--- src/rtl/result_reader_pkg.sv ---
// Shared definitions for the result read-out block: FSM encodings and
// address-map helpers used to size and locate the result matrix in data memory.
package result_reader_pkg;

    localparam logic [2:0] S_IDLE = 3'd0;
    localparam logic [2:0] S_RD   = 3'd1;
    localparam logic [2:0] S_CAP  = 3'd2;
    localparam logic [2:0] S_SEND = 3'd3;
    localparam logic [2:0] S_FIN  = 3'd4;

    function automatic int rr_clog2(input int value);
        int r;
        int v;
        r = 0;
        v = value - 1;
        while (v > 0) begin
            r = r + 1;
            v = v >> 1;
        end
        return r;
    endfunction

    // Result matrix sits after matrix1 (M*N words) and matrix2 (N*N2 words).
    function automatic int rr_base(input int m, input int n, input int n2);
        return m * n + n * n2;
    endfunction

endpackage

--- src/rtl/result_reader.sv ---
// Streams the M x N2 result matrix out of CPU data memory once the program
// signals done, latching the CPU performance counters and a running checksum.
module result_reader
    import result_reader_pkg::*;
#(
    parameter int M  = 100,
    parameter int N  = 50,
    parameter int N2 = 2,
    parameter int W  = 32,
    parameter int AW = rr_clog2(M * N + N * N2 + M * N2)
) (
    input  logic          CLOCK_50,
    input  logic          rst,
    input  logic          done,
    input  logic [31:0]   clock_count,
    input  logic [31:0]   instr_cnt,
    output logic          mem_rd_en,
    output logic [AW-1:0] mem_addr,
    input  logic [W-1:0]  mem_rdata,
    output logic          out_valid,
    input  logic          out_ready,
    output logic [W-1:0]  out_data,
    output logic          out_last,
    output logic [W-1:0]  checksum,
    output logic [31:0]   cycles_lat,
    output logic [31:0]   instrs_lat,
    output logic          busy,
    output logic          finished,
    output logic [9:0]    LEDR
);

    localparam logic [AW-1:0] BASE_A = AW'(rr_base(M, N, N2));
    localparam logic [AW-1:0] LAST_A = AW'(M * N2 - 1);

    logic [2:0]    state;
    logic [AW-1:0] idx;
    logic          done_q;
    logic          trigger;

    // done_q resets high so a done level present at reset release is not an edge.
    assign trigger = done && !done_q;

    always_ff @(posedge CLOCK_50) begin
        if (rst) begin
            state      <= S_IDLE;
            idx        <= '0;
            done_q     <= 1'b1;
            out_data   <= '0;
            checksum   <= '0;
            cycles_lat <= '0;
            instrs_lat <= '0;
        end else begin
            done_q <= done;
            case (state)
                S_IDLE: begin
                    if (trigger) begin
                        cycles_lat <= clock_count;
                        instrs_lat <= instr_cnt;
                        checksum   <= '0;
                        idx        <= '0;
                        state      <= S_RD;
                    end
                end
                S_RD: state <= S_CAP;
                // Memory returns data one cycle after the strobe issued in RD.
                S_CAP: begin
                    out_data <= mem_rdata;
                    state    <= S_SEND;
                end
                S_SEND: begin
                    if (out_ready) begin
                        checksum <= checksum + out_data;
                        if (idx == LAST_A) begin
                            state <= S_FIN;
                        end else begin
                            idx   <= idx + AW'(1);
                            state <= S_RD;
                        end
                    end
                end
                S_FIN: state <= S_FIN;
                default: state <= S_IDLE;
            endcase
        end
    end

    assign mem_rd_en = (state == S_RD);
    assign mem_addr  = mem_rd_en ? (BASE_A + idx) : '0;
    assign out_valid = (state == S_SEND);
    assign out_last  = out_valid && (idx == LAST_A);
    assign busy      = (state == S_RD) || (state == S_CAP) || (state == S_SEND);
    assign finished  = (state == S_FIN);
    assign LEDR      = checksum[9:0];

endmodule

--- config.mk ---
export PLATFORM = ihp-sg13g2
export DESIGN_NAME = result_reader
export DESIGN_NICKNAME = d
export VERILOG_FILES = /design/src/rtl/result_reader_pkg.sv /design/src/rtl/result_reader.sv
export SDC_FILE = /design/constraint.sdc
export NUM_CORES = 1
export LEC_CHECK = 0
export ABC_AREA = 0
export BUFFER_PORTS_ARGS = -buffer_cell sg13g2_buf_2
export CAP_MARGIN = 5
export CORE_ASPECT_RATIO = 2
export CORE_MARGIN = 25
export CORE_UTILIZATION = 40
export DETAILED_ROUTE_END_ITERATION = 16
export SLEW_MARGIN = 20
export SYNTH_ARGS = -nofsm -noshare
export SYNTH_HDL_FRONTEND = slang
export SYNTH_SLANG_ARGS = --single-unit
--- constraint.sdc ---
create_clock -name CLOCK_50 -period 2.6 [get_ports CLOCK_50]
set_clock_uncertainty 0.15 [all_clocks]
set_input_delay 0.52 -clock CLOCK_50 [delete_from_list [all_inputs] [get_ports CLOCK_50]]
set_output_delay 0.52 -clock CLOCK_50 [all_outputs]
set_load 0.02 [all_outputs]
--- ihp-sg13g2_excerpts/config.mk ---
# Excerpt of ihp-sg13g2/config.mk
# A value set with ?= is a default, which the design's own settings replace.
export DONT_USE_CELLS += \
sg13g2_lgcp_1 \
sg13g2_sighold \
sg13g2_slgcp_1 \
sg13g2_dfrbp_2
export MIN_ROUTING_LAYER    ?= Metal2
export MAX_ROUTING_LAYER    ?= Metal5
--- ihp-sg13g2_excerpts/tech.lef ---
# Excerpt of ihp-sg13g2/lef/sg13g2_tech.lef
LAYER Metal2
  TYPE ROUTING ;
  DIRECTION VERTICAL ;
  PITCH 0.48 ;
  WIDTH 0.20 ;
END Metal2
LAYER Metal3
  TYPE ROUTING ;
  DIRECTION HORIZONTAL ;
  PITCH 0.42 ;
  WIDTH 0.20 ;
END Metal3
LAYER Metal4
  TYPE ROUTING ;
  DIRECTION VERTICAL ;
  PITCH 0.48 ;
  WIDTH 0.20 ;
END Metal4
LAYER Metal5
  TYPE ROUTING ;
  DIRECTION HORIZONTAL ;
  PITCH 0.42 ;
  WIDTH 0.20 ;
END Metal5
# Excerpt of ihp-sg13g2/lef/sg13g2_stdcell.lef
SITE CoreSite
  CLASS CORE ;
  SIZE 0.48 BY 3.78 ;
END CoreSite
--- ihp-sg13g2_excerpts/setRC.tcl ---
# Excerpt of ihp-sg13g2/setRC.tcl
# kohm/um and pF/um, for estimates until the routed wires are extracted.
set_layer_rc -layer Metal2 -resistance 2.53519E-03 -capacitance 1.69121E-04
set_layer_rc -layer Metal3 -resistance 1.54329E-03 -capacitance 1.82832E-04
set_layer_rc -layer Metal4 -resistance 6.31424E-04 -capacitance 1.66454E-04
set_layer_rc -layer Metal5 -resistance 6.84051E-04 -capacitance 8.57431E-05
set_wire_rc -signal -resistance 2.07259E-03 -capacitance 1.73072E-04
set_wire_rc -clock -resistance 2.48603E-03 -capacitance 1.44812E-04
--- ihp-sg13g2_excerpts/cells.lib ---
/* An excerpt, not the whole library; the values are those that the flow read. It holds, for a
   selection of cell families, the type with the most total area after synthesis of the first run.
   Some cells of the worst setup path after layout of the first run are included. Delay tables are
   given for some arcs of that path, cut to the rows and columns near its slews and loads.
   Everything else is left out. */
/* ihp-sg13g2/lib/sg13g2_stdcell_typ_1p20V_25C.lib */
library (sg13g2_stdcell_typ_1p20V_25C) {
  delay_model : table_lookup;
  capacitive_load_unit (1,pf);
  leakage_power_unit : "1pW";
  time_unit : "1ns";
  voltage_unit : "1V";
  nom_temperature : 25;
  nom_voltage : 1.2;
  operating_conditions (sg13g2_stdcell_typ_1p20V_25C) {
    process : 1;
    temperature : 25;
    voltage : 1.2;
  }
  lu_table_template (TIMING_DELAY_7x7ds1) {
    variable_1 : input_net_transition;
    variable_2 : total_output_net_capacitance;
  }
  cell (sg13g2_a21oi_1) {
    area : 9.072;
    cell_leakage_power : 114.477;
    pin (Y) {
      direction : "output";
      function : "!((A1*A2)+B1)";
      max_capacitance : 0.3;
    }
    pin (A1) {
      direction : "input";
      capacitance : 0.00301392;
    }
    pin (A2) {
      direction : "input";
      capacitance : 0.00304949;
    }
    pin (B1) {
      direction : "input";
      capacitance : 0.00287829;
    }
  }
  cell (sg13g2_buf_1) {
    area : 7.2576;
    cell_leakage_power : 110.317;
    pin (X) {
      direction : "output";
      function : "A";
      max_capacitance : 0.3;
    }
    pin (A) {
      direction : "input";
      capacitance : 0.00226339;
    }
  }
  cell (sg13g2_buf_2) {
    area : 9.072;
    pin (X) {
      direction : "output";
      function : "A";
      max_capacitance : 0.6;
      timing () {
        related_pin : "A";
        timing_sense : positive_unate;
        timing_type : combinational;
        cell_rise (TIMING_DELAY_7x7ds1) {
          index_1 ("0.174, 0.3294");
          index_2 ("0.001, 0.0468, 0.078");
          values ( \
            "0.117733, 0.190429, 0.234213", \
            "0.152792, 0.229717, 0.272788" \
          );
        }
      }
    }
    pin (A) {
      direction : "input";
      capacitance : 0.00261926;
    }
  }
  cell (sg13g2_dfrbpq_1) {
    area : 48.9888;
    cell_leakage_power : 510.516;
    pin (Q) {
      direction : "output";
      function : "IQ";
      max_capacitance : 0.3;
      timing () {
        related_pin : "CLK";
        timing_sense : non_unate;
        timing_type : rising_edge;
        cell_rise (TIMING_DELAY_7x7ds1) {
          index_1 ("0.0186, 0.0966");
          index_2 ("0.001, 0.0234, 0.039");
          values ( \
            "0.156312, 0.221556, 0.264872", \
            "0.193883, 0.259702, 0.303134" \
          );
        }
      }
    }
    pin (CLK) {
      direction : "input";
      capacitance : 0.00276968;
    }
    pin (D) {
      direction : "input";
      capacitance : 0.00141962;
    }
    pin (RESET_B) {
      direction : "input";
      capacitance : 0.00508666;
    }
    ff (IQ,IQN) {
      clear : "RESET_B'";
      clocked_on : "CLK";
      next_state : "D";
    }
  }
  cell (sg13g2_nand2_1) {
    area : 7.2576;
    cell_leakage_power : 81.2456;
    pin (Y) {
      direction : "output";
      function : "!(A*B)";
      max_capacitance : 0.3;
    }
    pin (A) {
      direction : "input";
      capacitance : 0.00288593;
    }
    pin (B) {
      direction : "input";
      capacitance : 0.00297812;
    }
  }
  cell (sg13g2_nand3b_1) {
    area : 12.7008;
    pin (Y) {
      direction : "output";
      function : "!(!A_N*B*C)";
      max_capacitance : 0.3;
      timing () {
        related_pin : "C";
        timing_sense : negative_unate;
        timing_type : combinational;
        cell_fall (TIMING_DELAY_7x7ds1) {
          index_1 ("0.0186, 0.0966, 0.174, 0.3294");
          index_2 ("0.001, 0.0234");
          values ( \
            "0.0602347, 0.196311", \
            "0.0852217, 0.226951", \
            "0.10193, 0.253028", \
            "0.125252, 0.297875" \
          );
        }
      }
    }
    pin (A_N) {
      direction : "input";
      capacitance : 0.00222256;
    }
    pin (B) {
      direction : "input";
      capacitance : 0.00297309;
    }
    pin (C) {
      direction : "input";
      capacitance : 0.00298984;
    }
  }
  cell (sg13g2_nor2_1) {
    area : 7.2576;
    cell_leakage_power : 82.9235;
    pin (Y) {
      direction : "output";
      function : "!(A+B)";
      max_capacitance : 0.3;
      timing () {
        related_pin : "B";
        timing_sense : negative_unate;
        timing_type : combinational;
        cell_rise (TIMING_DELAY_7x7ds1) {
          index_1 ("0.0966, 0.174, 0.3294");
          index_2 ("0.0234, 0.039");
          values ( \
            "0.203188, 0.293381", \
            "0.236449, 0.327929", \
            "0.294866, 0.395804" \
          );
        }
      }
    }
    pin (A) {
      direction : "input";
      capacitance : 0.00304068;
    }
    pin (B) {
      direction : "input";
      capacitance : 0.00291906;
    }
  }
}
Word level (Yosys, flattened, before mapping):

Index checks and enable logic that the tools add are counted.

* add/sub/neg operators: 3
* equality and inequality tests: 8
* multiplexer cells: 12
* reductions and logical operators: 11

Operators by type and width (number)
* 32-bit 2-to-1 mux: 2
* 32-bit one-hot mux with 2 select lines: 1
* 13-bit 2-to-1 mux: 4
* 32-bit adder: 1
* 13-bit one-hot mux with 2 select lines: 1
* 3-bit one-hot mux with 5 select lines: 1
* 13-bit by 1-bit adder with 13-bit output, second input constant: 1
* 13-bit adder, first input constant: 1
* 13-bit by 8-bit equality test with 1-bit output, second input constant: 1
* 3-bit 2-to-1 mux: 3
* 3-bit by 2-bit equality test with 1-bit output, second input constant: 2
* 2-bit != test, second input constant: 2
* 2-bit AND reduction: 2
* 4-bit AND reduction: 1
* 3-bit by 1-bit equality test with 1-bit output, second input constant: 1
* 3-bit equality test, second input constant: 1
* 3-bit zero test: 1
* 3-bit AND reduction: 1
* 1-bit logical AND: 2
* 1-bit logical OR: 2
* 2-bit by 1-bit != test with 1-bit output, second input constant: 1
* 2-bit nonzero test: 1
* 1-bit zero test: 1

* bits in registers: 145
* bits of input ports: 100
* output and inout bits: 156
* logic and storage cells: 41

Longest topological paths before layout:

Gate-level depths: netlist of the first run.

* word-level depth: 4
* depth in mapped cells: 15
* depth with buffers taken out: 12

Worst setup path after synthesis of the first run:

OpenSTA, ideal clock, no wires.

* path type: register -> register
* start: register checksum[0]
* end: register checksum[25]
* data arrival time: 1.805 ns
* slack: 0.524 ns
* cell stages (with the launch flop): 13
* buffers on the path: 0
* clock period less this slack: 2.076 ns
* cell sequence: dfrbpq_1 and2_2 a221oi_1 o21ai_1 a21oi_2 o21ai_1 nand3_1 a221oi_1 nor3_1 o21ai_1 xnor2_1 or4_1 nand3_1

* cells in the longest elaborated chain, start to end: 3

RTL lines
* from (decl): line result_reader.sv:24 `output logic [W-1:0] checksum,`
* from (signal assigned): line result_reader.sv:72 `checksum <= checksum + out_data;`
* 32-bit adder: line result_reader.sv:72
* 32-bit 2-to-1 mux: line result_reader.sv:71 `if (out_ready) begin`
* 32-bit one-hot mux with 2 select lines: line result_reader.sv:54 `case (state)`

Every way passes these cells. The select of a mux whose other input is x is not followed.
A chain may end at the register's enable or synchronous reset.

Worst setup path after layout of the first run:

* start: register idx[1]
* end: output port out_last

* cells in the longest elaborated chain, start to end: 2

RTL lines
* from (decl): line result_reader.sv:36 `logic [AW-1:0] idx;`
* from (signal assigned): line result_reader.sv:76 `idx <= idx + AW'(1);`
* 13-bit by 8-bit equality test with 1-bit output: line result_reader.sv:90 `assign out_last = out_valid && (idx == LAST_A);`
* 1-bit logical AND: line result_reader.sv:90
* to (decl): line result_reader.sv:23 `output logic out_last,`

Every way passes these cells.

Cells and area after synthesis of the first run, for the excerpt's cell types:

Instances and area
* dfrbpq_1: number 145, area 7103.4 um^2
* nand2_1: number 230, area 1669.2 um^2
* a21oi_1: number 130, area 1179.4 um^2
* buf_1: number 101, area 733.0 um^2
* nor2_1: number 97, area 704.0 um^2
* nand3b_1: number 6, area 76.2 um^2
* buf_2: number 5, area 45.4 um^2
* types not in the excerpt (25): number 303, area 3192.7 um^2
* all cells: number 1017, area 14703.2 um^2

Slew, load and delay along the final worst setup path of the first run:

Extracted parasitics: loads include the wires, and delays are computed at the effective capacitance, not at the whole load.

* path type: register -> output
* launch clock arrival: 0.3693 ns

Arcs
* dfrbpq_1: pins CLK->Q, edges rise->rise, wire delay to the input 0.0000 ns, input slew 0.0240 ns, fanout 4, output load 0.0323 pF, arc delay 0.2486 ns
* nand3b_1: pins C->Y, edges rise->fall, wire delay to the input 0.0004 ns, input slew 0.1364 ns, fanout 2, output load 0.0096 pF, arc delay 0.1501 ns
* nor4_1: pins C->Y, edges fall->rise, wire delay to the input 0.0001 ns, input slew 0.1082 ns, fanout 1, output load 0.0034 pF, arc delay 0.1536 ns
* nand4_1: pins D->Y, edges rise->fall, wire delay to the input 0.0000 ns, input slew 0.1273 ns, fanout 3, output load 0.0264 pF, arc delay 0.3228 ns
* nor2_1: pins B->Y, edges fall->rise, wire delay to the input 0.0007 ns, input slew 0.3166 ns, fanout 2, output load 0.0288 pF, arc delay 0.3242 ns
* buf_2: pins A->X, edges rise->rise, wire delay to the input 0.0011 ns, input slew 0.2850 ns, fanout 1, output load 0.0245 pF, arc delay 0.1814 ns

* data arrival time: 1.7528 ns
* required time: 1.9300 ns
* slack: 0.1772 ns

==> impl_metrics.csv, run 1 <==
group,metric,value,unit
sta,grt_setup_unrepaired,"false",
global_route,first_global_vias,7850,
critical_path,endpoint_kind,"output pin",
critical_path,worstPathMaxFanout,4,
power,max-vdd-ir-drop,0.00630,V
placed_design,dp_worst_setup_slack,109,ps
sta,setup-violations-final,0,
floorplan,well_tap_count,0,
routing,detail_route.wl_per_cell,26.6,um
job,timing.max_cap.violations,0,
final_layout,antenna_cells_inserted,0,
logic_synthesis,synth_cells,1017,
critical_path,cp-start-kind,"flop",
clock_tree,clock_tree_from_tritoncts,"built",
routing,drt-vias-per-instance,5.46,
floorplan,die-area,59600,um2
clock_tree,max-clock-path-buffers,3,
clock_tree,clock-root-buffer,"buf_8",
clock_tree,clkTransAtPathRegs,20,ps
global_route,grt_max_degree,17,
sta,worst_slew_margin_rel,87.4,%
routing,detailedRoute.firstIterationViolations,463,
power,total_power,6.27,mW
power,power_density,322,nW/um2
global_route,grt_overflow_total,0,
final_layout,fillers,2173,
logic_synthesis,post-synth-top-area-fraction,48.3,%
logic_synthesis,synthDominantAreaCellType,"dfrbpq_1",
logic_synthesis,synthesis.area,14700,um2
critical_path,critical_path.reg2reg.endpoint,"checksum[29]",
final_layout,layout.core_utilization,53.7,%
floorplan,rows,71,
logic_synthesis,fraction_of_the_yosys_area_taken_by_sequential_cells,48.3,%
logic_synthesis,avgSynthCellArea,14.5,um2
logic_synthesis,ys_warn_count,1,
clock_tree,cts_made_buffers,49,
critical_path,required_time_reported_for_the_critical_path_endpoint,1930,ps
placed_design,post-dp-hpwl,31500,um
sta,worst_pin_slew,317,ps
logic_synthesis,synthXorXnorAreaFrac,4.44,%
critical_path,worstPathArrival,1750,ps
floorplan,floorplan.initialDensity,40.6,%
sta,slew_violations,0,
critical_path,timing.rr.start,"checksum[0]",
logic_synthesis,main_combinational_cell_family_by_area_after_synthesis,"simple AND/OR/NAND/NOR gates",
routing,drt.antenna.violating_nets,0,
sta,period_share,93.2,%
global_route,grt_pass1_wl,57000,um
floorplan,die_w,186,um
min_path,min_path_cells,2,
min_path,worst_hold_path_startpoint,"instrs_lat[11]",
clock_tree,clock_sinks,145,
sta,finalHoldWorstSlack,145,ps
logic_synthesis,post_synth_mux_area_share,0.247,%
global_route,gr-usage-all-layers,8.72,%
min_path,hold_path_end,"instrs_lat[11]",
sta,achievable-frequency,413,MHz
final_layout,syn2layout_area_growth,32.3,%
logic_synthesis,post_synth_most_frequent_cells,"230 x nand2_1, 145 x dfrbpq_1, 130 x a21oi_1",
routing,drc_errors,0,
logic_synthesis,synth_compound_area_share,14.6,%
critical_path,rr_worst_depth,13,
routing,drt-pass1-iter-count,5,
sta,finalHoldViolCount,0,
global_route,antenna_found_initial,0,
critical_path,critical_path.startpoint,"idx[1]",
logic_synthesis,synth_top_cells_by_area,"dfrbpq_1 48%, nand2_1 11%, a21oi_1 8.0%",
sta,fanout_violations,1,
run_status,outcome,"complete, but fails checks",
final_layout,fraction_of_final_layout_cells_sized_beyond_drive_strength_1,21.3,%
clock_tree,postCtsResizedCells,0,
sta,finalWorstSetupSlack,177,ps
placed_design,gp_routability_congestion,0.570,
logic_synthesis,synth.ff_latch_count,145,
critical_path,r2r_setup_slack,230,ps
placed_design,place.port_buffers,255,
logic_synthesis,postSynth.topFlopCell,"dfrbpq_1",
power,p_leak,1130,nW
logic_synthesis,synthSimpleGateAreaFrac,26.0,%
final_layout,design.final.nets,1540,
clock_tree,ctsHtreeMaxLevel,5,
routing,finalWirelength,38700,um
run_status,violations,"max-fanout violations",
floorplan,design.core.area,36200,um2
clock_tree,clk_latency,370,ps
placed_design,numPlacedInstances,1387,
final_layout,post_layout_nonfiller_instances,1453,
min_path,class_of_the_tightest_hold_or_removal_check,"flop to flop",
sta,aggregate_negative_setup_slack,0,ps
critical_path,worst-setup-path-type,"flop to output pin",
logic_synthesis,synthMostInstantiatedCell,"nand2_1",
placed_design,placement.cell_area,17800,um2
routing,num_vias,7939,
floorplan,floorplan.die.height,321,um
logic_synthesis,netlist-cell-type-count,32,
sta,post-route-min-period,2420,ps
final_layout,finish.instance_area,19400,um2
floorplan,ios,256,
## logic make-up after synthesis
group	after synthesis
muxes	2
xor gates and xnor gates	45
DFF	145
buffers and inverters	134
other	1
AOI/OAI and AO/OA	221
and+or+nand+nor	469
## worst max-delay path by stage
stage                   endpoint  depth (start not counted)
floorplan           checksum[25]                         12
global placement    checksum[25]                         12
detailed placement  checksum[29]                         12
CTS                 checksum[29]                         12
global route        checksum[20]                         12
finish                  out_last                          5
## cells in the final DEF (no fill, tap or decap)
cell type	instances
a21o_1	14
a21oi_1	130
a21oi_2	1
a221oi_1	10
a22oi_1	18
and2_1	15
and2_2	1
and3_1	5
and4_1	2
buf_1	77
buf_16	16
buf_2	257
buf_8	33
dfrbpq_1	145
inv_1	43
mux2_1	2
nand2_1	230
nand2b_1	8
nand3_1	19
nand3b_1	6
nand4_1	17
nor2_1	97
nor2_2	1
nor2b_1	7
nor3_1	23
nor3_2	1
nor4_1	14
o21ai_1	48
or2_1	13
or3_1	5
or4_1	5
tiehi	145
xnor2_1	19
xor2_1	26
## state kept, by name (all words and copies together), names as in the netlist
name / flops
checksum: 32
cycles_lat: 32
instrs_lat: 32
out_data: 32
idx: 13
state: 3
done_q: 1
## worst max-delay path: stages, from the launching register on
cell	delay (ps)
dfrbpq_1	250
nand3b_1	150
nor4_1	150
nand4_1	320
nor2_1	320
buf_2	180
## routing by layer
metal	routed length, um	global-route usage [%]	part of all wire [%]
Metal5	8	0	0.021
Metal3	16600	13.2	43
Metal4	1320	0.418	3.4
Metal2	20800	22.2	54
## power by group
group / switching (mW) / total [mW] / internal [mW]
registers: 0.0506 / 3.17 / 3.12
clock network: 0.806 / 2.65 / 1.84
logic: 0.287 / 0.450 / 0.163
## final cells by class
class | count | area (um2) | area share, %
clock inverter | 15 | 81.6 | 0.420
clock buffer | 49 | 1500 | 7.73
tie | 145 | 1050 | 5.41
inverter | 28 | 152 | 0.784
sequential | 145 | 7100 | 36.5
multi-input combinational | 737 | 6660 | 34.3
timing repair buffer | 334 | 2890 | 14.9
## what timing repair did
| action | 4_1_cts | 5_1_grt |
|---|---|---|
| hold buffers | 0 | 0 |
| setup buffers | 0 | 2 |
| setup endpoints to repair | 0 | 6 |
Power figures use the tool's default switching activity.
==> run 2, diff against run 1 <==
--- a/config.mk
+++ b/config.mk
@@ -5,7 +5,7 @@
 export SDC_FILE = /design/constraint.sdc
 export NUM_CORES = 1
 export LEC_CHECK = 0
-export ABC_AREA = 0
+export ABC_AREA = 1
 export BUFFER_PORTS_ARGS = -buffer_cell sg13g2_buf_2
 export CAP_MARGIN = 5
 export CORE_ASPECT_RATIO = 2
==> run 2 against run 1 <==
Against the previous run:
- critical path type is now flop to flop
- count of clock-buffer cells in the layout unchanged
- sequential share of layout area decreased by 0.22 points
- largest cell class unchanged
- the run ends with max-fanout violations, negative setup slack unresolved
- critical endpoint is now checksum[30]
- die area decreased by 4.8%
- power increased by 6.9%
- utilization increased by 3.8 points
- clock power about the same
- combinational power increased by 62%
- cell count increased by 6.8%
==> impl_metrics.csv, run 2 <==
group,metric,value,unit
routing,detailedRoute.firstIterationViolations,368,
power,psw,1.36,mW
critical_path,cp-start-kind,"flop",
sta,fanout_violations,1,
critical_path,required_time_reported_for_the_critical_path_endpoint,2690,ps
sta,worst_slew_margin_rel,88.9,%
clock_tree,ctsHtreeMaxLevel,5,
sta,setup-violations-final,6,
sta,finalHoldViolCount,0,
critical_path,cpMaxStageDelayCell,"dfrbpq_2",
placed_design,numPlacedInstances,1404,
logic_synthesis,synthMostInstantiatedCell,"inv_1",
job,timing.max_cap.violations,0,
placed_design,post-dp-hpwl,28600,um
sta,worst_pin_slew,278,ps
logic_synthesis,main_combinational_cell_family_by_area_after_synthesis,"compound AO/OA/AOI/OAI gates",
power,power_density,343,nW/um2
logic_synthesis,synthXorXnorAreaFrac,1.16,%
power,combinationalPowerShare,10.9,%
routing,drt.antenna.violating_nets,0,
floorplan,die-area,56700,um2
power,max-vdd-ir-drop,0.00591,V
logic_synthesis,avgSynthCellArea,14.0,um2
final_layout,design.final.nets,1639,
critical_path,critical_path.n_buffers_inverters,1,
global_route,gr-usage-all-layers,8.53,%
critical_path,delay_contributed_by_the_slowest_stage_of_the_critical_path,190,ps
clock_tree,clock_sinks,145,
floorplan,floorplan.initialDensity,40.6,%
floorplan,floorplan.die.height,313,um
global_route,antenna_found_initial,0,
critical_path,worst-setup-path-type,"flop to flop",
logic_synthesis,synth_cells,984,
final_layout,final_common_cell,"buf_2",
floorplan,rows,69,
logic_synthesis,netlist-cell-type-count,23,
floorplan,well_tap_count,0,
final_layout,final_cell_mix,"258 x buf_2, 195 x inv_1, 156 x a21oi_1",
critical_path,cp_common_cell,"nand2_2",
sta,slew_violations,0,
routing,wl_metal2,19800,um
floorplan,ios,256,
logic_synthesis,fraction_of_the_yosys_area_taken_by_sequential_cells,51.4,%
final_layout,antenna_cells_inserted,0,
power,seqPwrFrac,49.4,%
clock_tree,cts_made_buffers,49,
routing,metal3WireLength,15500,um
logic_synthesis,synthSimpleGateAreaFrac,18.0,%
clock_tree,clock_tree_from_tritoncts,"built",
critical_path,worstPathMaxFanout,3,
routing,detail_route.wl_per_cell,23.3,um
power,pwr-share-clk,39.7,%
power,power.internal,5.34,mW
run_status,violations,"max-fanout violations, negative setup slack",
placed_design,dp_worst_setup_slack,-53.7,ps
global_route,grt_max_degree,17,
sta,grt_setup_unrepaired,"true",
logic_synthesis,post-synth-top-area-fraction,51.4,%
critical_path,worstPathArrival,2810,ps
power,power.switching_fraction,20.3,%
global_route,grt_pass1_wl,54400,um
placed_design,gp_routability_congestion,0.580,
clock_tree,clkTransAtPathRegs,30,ps
run_status,outcome,"complete, but fails checks",
routing,num_vias,7763,
sta,finalWorstSetupSlack,-113,ps
final_layout,syn2layout_area_growth,41.7,%
logic_synthesis,ys_warn_count,1,
logic_synthesis,synthesis.area,13800,um2
sta,achievable-frequency,369,MHz
logic_synthesis,synthDominantAreaCellType,"dfrbpq_1",
power,p_leak,1010,nW
final_layout,post_layout_nonfiller_instances,1552,
logic_synthesis,synth.ff_latch_count,145,
logic_synthesis,synth_compound_area_share,19.4,%
logic_synthesis,synth_top_cells_by_area,"dfrbpq_1 51%, a21oi_1 10%, o21ai_1 8.0%",
global_route,grt_overflow_total,0,
min_path,class_of_the_tightest_hold_or_removal_check,"flop to flop",
logic_synthesis,post_synth_most_frequent_cells,"182 x inv_1, 159 x a21oi_1, 145 x dfrbpq_1",
clock_tree,clk_latency,370,ps
sta,post-route-min-period,2710,ps
clock_tree,max-clock-path-buffers,3,
placed_design,place.port_buffers,255,
routing,drt-pass1-iter-count,4,
routing,drc_errors,0,
global_route,first_global_vias,7634,
critical_path,critical_path.top_delay_family,"simple AND/OR/NAND/NOR gates",
critical_path,endpoint_kind,"flop",
floorplan,design.core.area,34100,um2
routing,drt-vias-per-instance,5.00,
routing,finalWirelength,36100,um
final_layout,fraction_of_final_layout_cells_sized_beyond_drive_strength_1,23.1,%
logic_synthesis,postSynth.topFlopCell,"dfrbpq_1",
sta,period_share,104,%
logic_synthesis,post_synth_mux_area_share,0,%
clock_tree,clock-root-buffer,"buf_8",
routing,wl_metal4,824,um
floorplan,die_w,181,um
==> run 2: changes by cell type after synthesis, sizes merged, moves of 17 or more <==
cell	change
inv	+154
nand2	-93
o21ai	+74
buf	-53
a21oi	+29
nor2	-26
nand3	+19
a22oi	-18
xnor2	-17
xor2	-17
==> run 2: final cells by class <==
cell class / count / area (um2)
Multi-Input combinational cell: 603 / 5370
Sequential cell: 145 / 7110
Inverter: 182 / 994
Fill cell: 1968 / 14500
Timing Repair Buffer: 413 / 3470
Tie cell: 145 / 1050
Clock buffer: 49 / 1500
Clock inverter: 15 / 81.6
==> run 2: worst paths after layout <==
path              slack (ps)  cells after the start      startpoint              to
setup / recovery        -110                     37     out_data[0]    checksum[30]
hold / removal           130                      2  cycles_lat[21]  cycles_lat[21]
setup reg to reg        -110                     37     out_data[0]    checksum[30]
hold reg to reg          130                      2  cycles_lat[21]  cycles_lat[21]
==> run 2: logic make-up after synthesis <==
kind of cell    Yosys count
compound gates          291
xor+xnor                 11
buf+inv                 235
flops                   145
other cells               1
simple gates            301
==> run 2: worst register-to-register path, delay by kind of cell, from the launching register on <==
| family | cells | stage delay (ps) |
|---|---|---|
| buf+inv | 1 | 100 |
| compound gates | 2 | 260 |
| flops | 1 | 190 |
| simple gates | 34 | 1890 |
==> run 2: timing repair <==
item,4_1_cts,5_1_grt
gates resized for setup,3,17
hold buffers,0,0
pin swaps,7,17
setup buffers,97,17
endpoints found under the setup margin,2,16
==> run 2: layer usage <==
layer | global-route usage, % | vias to the layer above | share of wire (%)
Metal3 | 12.8 | 167 | 43
Metal4 | 0.0391 | 0 | 2.3
Metal5 | 0 | - | 0
Metal2 | 22.4 | 3362 | 55
Metal1 | - | 4234 | -
==> run 2: power by group through the flow <==
stage	clock, mW	combinational (mW)	sequential [mW]
after detailed placement	0	0.731	3.34
after CTS	2.71	0.735	3.32
after floorplan	0	0.334	3.41
after global placement	0	0.726	3.33
final	2.66	0.731	3.31
after global routing	2.82	0.819	3.33
==> run 2: through the flow <==
stage	setup TNS [ps]	total power [mW]	hold slack [ps]	utilization, %	area, um2
floorplan	0	3.74	139	-	14900
finish	-397	6.71	133	57.5	19600
detailed placement	-85.2	4.07	127	50.9	17300
global route	-1680	6.97	146	57.5	19600
global placement	0	4.06	125	50.9	17300
CTS	-27.9	6.76	135	57.6	19600
==> run 3, diff against run 2 <==
--- a/config.mk
+++ b/config.mk
@@ -12,6 +12,7 @@
 export CORE_MARGIN = 25
 export CORE_UTILIZATION = 40
 export DETAILED_ROUTE_END_ITERATION = 16
+export RECOVER_POWER = 25
 export SLEW_MARGIN = 20
 export SYNTH_ARGS = -nofsm -noshare
 export SYNTH_HDL_FRONTEND = slang
==> run 3 against run 2 <==
Against the previous run:
- the flow still finishes with violations (max-fanout violations, negative setup slack)
- register-to-register slack barely moved
- largest power group unchanged
- maximum frequency about the same
- cell count unchanged
- clock power barely moved
- sequential power about the same
==> impl_metrics.csv, run 3 (same netlist as run 2, synthesis figures left out) <==
group,metric,value,unit
run_status,outcome,"complete, but fails checks",
run_status,violations,"max-fanout violations, negative setup slack",
placed_design,post-dp-hpwl,28600,um
power,total_power,6.70,mW
placed_design,place.port_buffers,255,
final_layout,final_cell_mix,"220 x buf_2, 195 x inv_1, 193 x buf_1",
final_layout,fraction_of_final_layout_cells_sized_beyond_drive_strength_1,20.6,%
sta,worst_pin_slew,281,ps
clock_tree,clkTransAtPathRegs,30,ps
critical_path,cp-start-kind,"flop",
final_layout,antenna_cells_inserted,0,
floorplan,floorplan.die.height,313,um
clock_tree,ctsHtreeMaxLevel,5,
routing,detailedRoute.firstIterationViolations,351,
power,seqPwrFrac,49.5,%
power,pwr-share-clk,39.7,%
sta,setup-violations-final,6,
clock_tree,clock_sinks,145,
floorplan,ios,256,
critical_path,worstPathMaxFanout,3,
routing,finalWirelength,36100,um
power,power.switching_fraction,20.4,%
routing,wl_metal4,766,um
critical_path,cp_common_cell,"nand2_2",
power,combinationalPowerShare,10.8,%
critical_path,required_time_reported_for_the_critical_path_endpoint,2690,ps
floorplan,die_w,181,um
power,power_density,343,nW/um2
clock_tree,clk_latency,370,ps
job,timing.max_cap.violations,0,
placed_design,dp_worst_setup_slack,-53.7,ps
routing,wl_metal2,19800,um
routing,drt-pass1-iter-count,4,
clock_tree,clock-root-buffer,"buf_8",
routing,drc_errors,0,
clock_tree,max-clock-path-buffers,3,
sta,achievable-frequency,369,MHz
routing,metal3WireLength,15500,um
sta,grt_setup_unrepaired,"true",
routing,routed.top_layer,"Metal4",
routing,detail_route.wl_per_cell,23.3,um
global_route,grt_pass1_wl,54400,um
routing,num_vias,7737,
sta,fanout_violations,1,
floorplan,floorplan.initialDensity,40.6,%
global_route,antenna_found_initial,0,
sta,slew_violations,0,
floorplan,well_tap_count,0,
sta,post-route-min-period,2710,ps
sta,finalWorstSetupSlack,-113,ps
critical_path,endpoint_kind,"flop",
routing,drt.antenna.violating_nets,0,
sta,period_share,104,%
power,power.internal,5.33,mW
power,p_leak,1010,nW
global_route,grt_max_degree,17,
clock_tree,cts_made_buffers,49,
power,max-vdd-ir-drop,0.00590,V
critical_path,delay_contributed_by_the_slowest_stage_of_the_critical_path,190,ps
sta,aggregate_negative_setup_slack,-399,ps
global_route,grt_overflow_total,0,
global_route,gr-usage-all-layers,8.53,%
sta,finalHoldViolCount,0,
floorplan,rows,69,
min_path,class_of_the_tightest_hold_or_removal_check,"flop to flop",
sta,worst_slew_margin_rel,88.8,%
clock_tree,clock_tree_from_tritoncts,"built",
critical_path,worst-setup-path-type,"flop to flop",
power,psw,1.36,mW
critical_path,worstPathArrival,2810,ps
final_layout,final_common_cell,"buf_2",
routing,drt-vias-per-instance,4.99,
floorplan,design.core.area,34100,um2
final_layout,design.final.nets,1639,
global_route,first_global_vias,7634,
final_layout,syn2layout_area_growth,41.2,%
final_layout,layout.core_utilization,57.3,%
placed_design,gp_routability_congestion,0.580,
clock_tree,ctsHoldBuffers,0,
floorplan,die-area,56700,um2
critical_path,cpMaxStageDelayCell,"dfrbpq_2",
[run 3: cell count changes in the layout (fill, tap and decap cells not counted)]
cell | before | now
buf_2 | 258 | 220
buf_1 | 155 | 193
[run 3: critical path: cells and delay by family, from the launching register on]
| kind | cells | cell delay [ps] |
|---|---|---|
| buffers and inverters | 1 | 100 |
| flip-flops | 1 | 190 |
| AND/OR/NAND/NOR | 34 | 1870 |
| AO/OA/AOI/OAI | 2 | 260 |
[run 3: power by group through the flow]
stage | clock network, mW | registers, mW | logic [mW]
after floorplan | 0 | 3.41 | 0.334
after global placement | 0 | 3.33 | 0.726
after detailed placement | 0 | 3.34 | 0.731
after CTS | 2.71 | 3.32 | 0.735
after global routing | 2.82 | 3.33 | 0.811
final | 2.66 | 3.31 | 0.723
[run 3: per-stage QoR]
stage | cells | area (um2) | hold WS, ps
6_report | 1552 | 19500 | 132
5_1_grt | 1552 | 19500 | 146
4_1_cts | 1564 | 19600 | 135
3_5_place_dp | 1404 | 17300 | 127
3_3_place_gp | 1404 | 17300 | 125
2_1_floorplan | 1128 | 14900 | 139
[run 3: area by class of cell]
class | instances | area (um2)
timing repair buffer | 413 | 3400
fill | 1977 | 14500
sequential | 145 | 7110
inverter | 182 | 994
clock buffer | 49 | 1500
tie | 145 | 1050
multi-input combinational | 603 | 5370
clock inverter | 15 | 81.6
[run 3: timing repair]
item / in CTS / in global routing
resized for setup: 3 / 17
setup buffers: 97 / 17
endpoints found under the setup margin: 2 / 16
pin swaps: 7 / 17
[run 3: path summary, 6_finish.rpt]
| kind | startpoint | end | slack (ps) | cells after the start |
|---|---|---|---|---|
| max | out_data[0] | checksum[30] | -110 | 37 |
| min | cycles_lat[20] | cycles_lat[20] | 130 | 2 |
| max reg2reg | out_data[0] | checksum[30] | -110 | 37 |
| min reg2reg | cycles_lat[20] | cycles_lat[20] | 130 | 2 |
[run 3: routing by layer]
metal	up-vias	track usage (%)
Metal1	4230	-
Metal2	3342	22.4
Metal5	-	0
Metal4	0	0.0391
Metal3	165	12.8
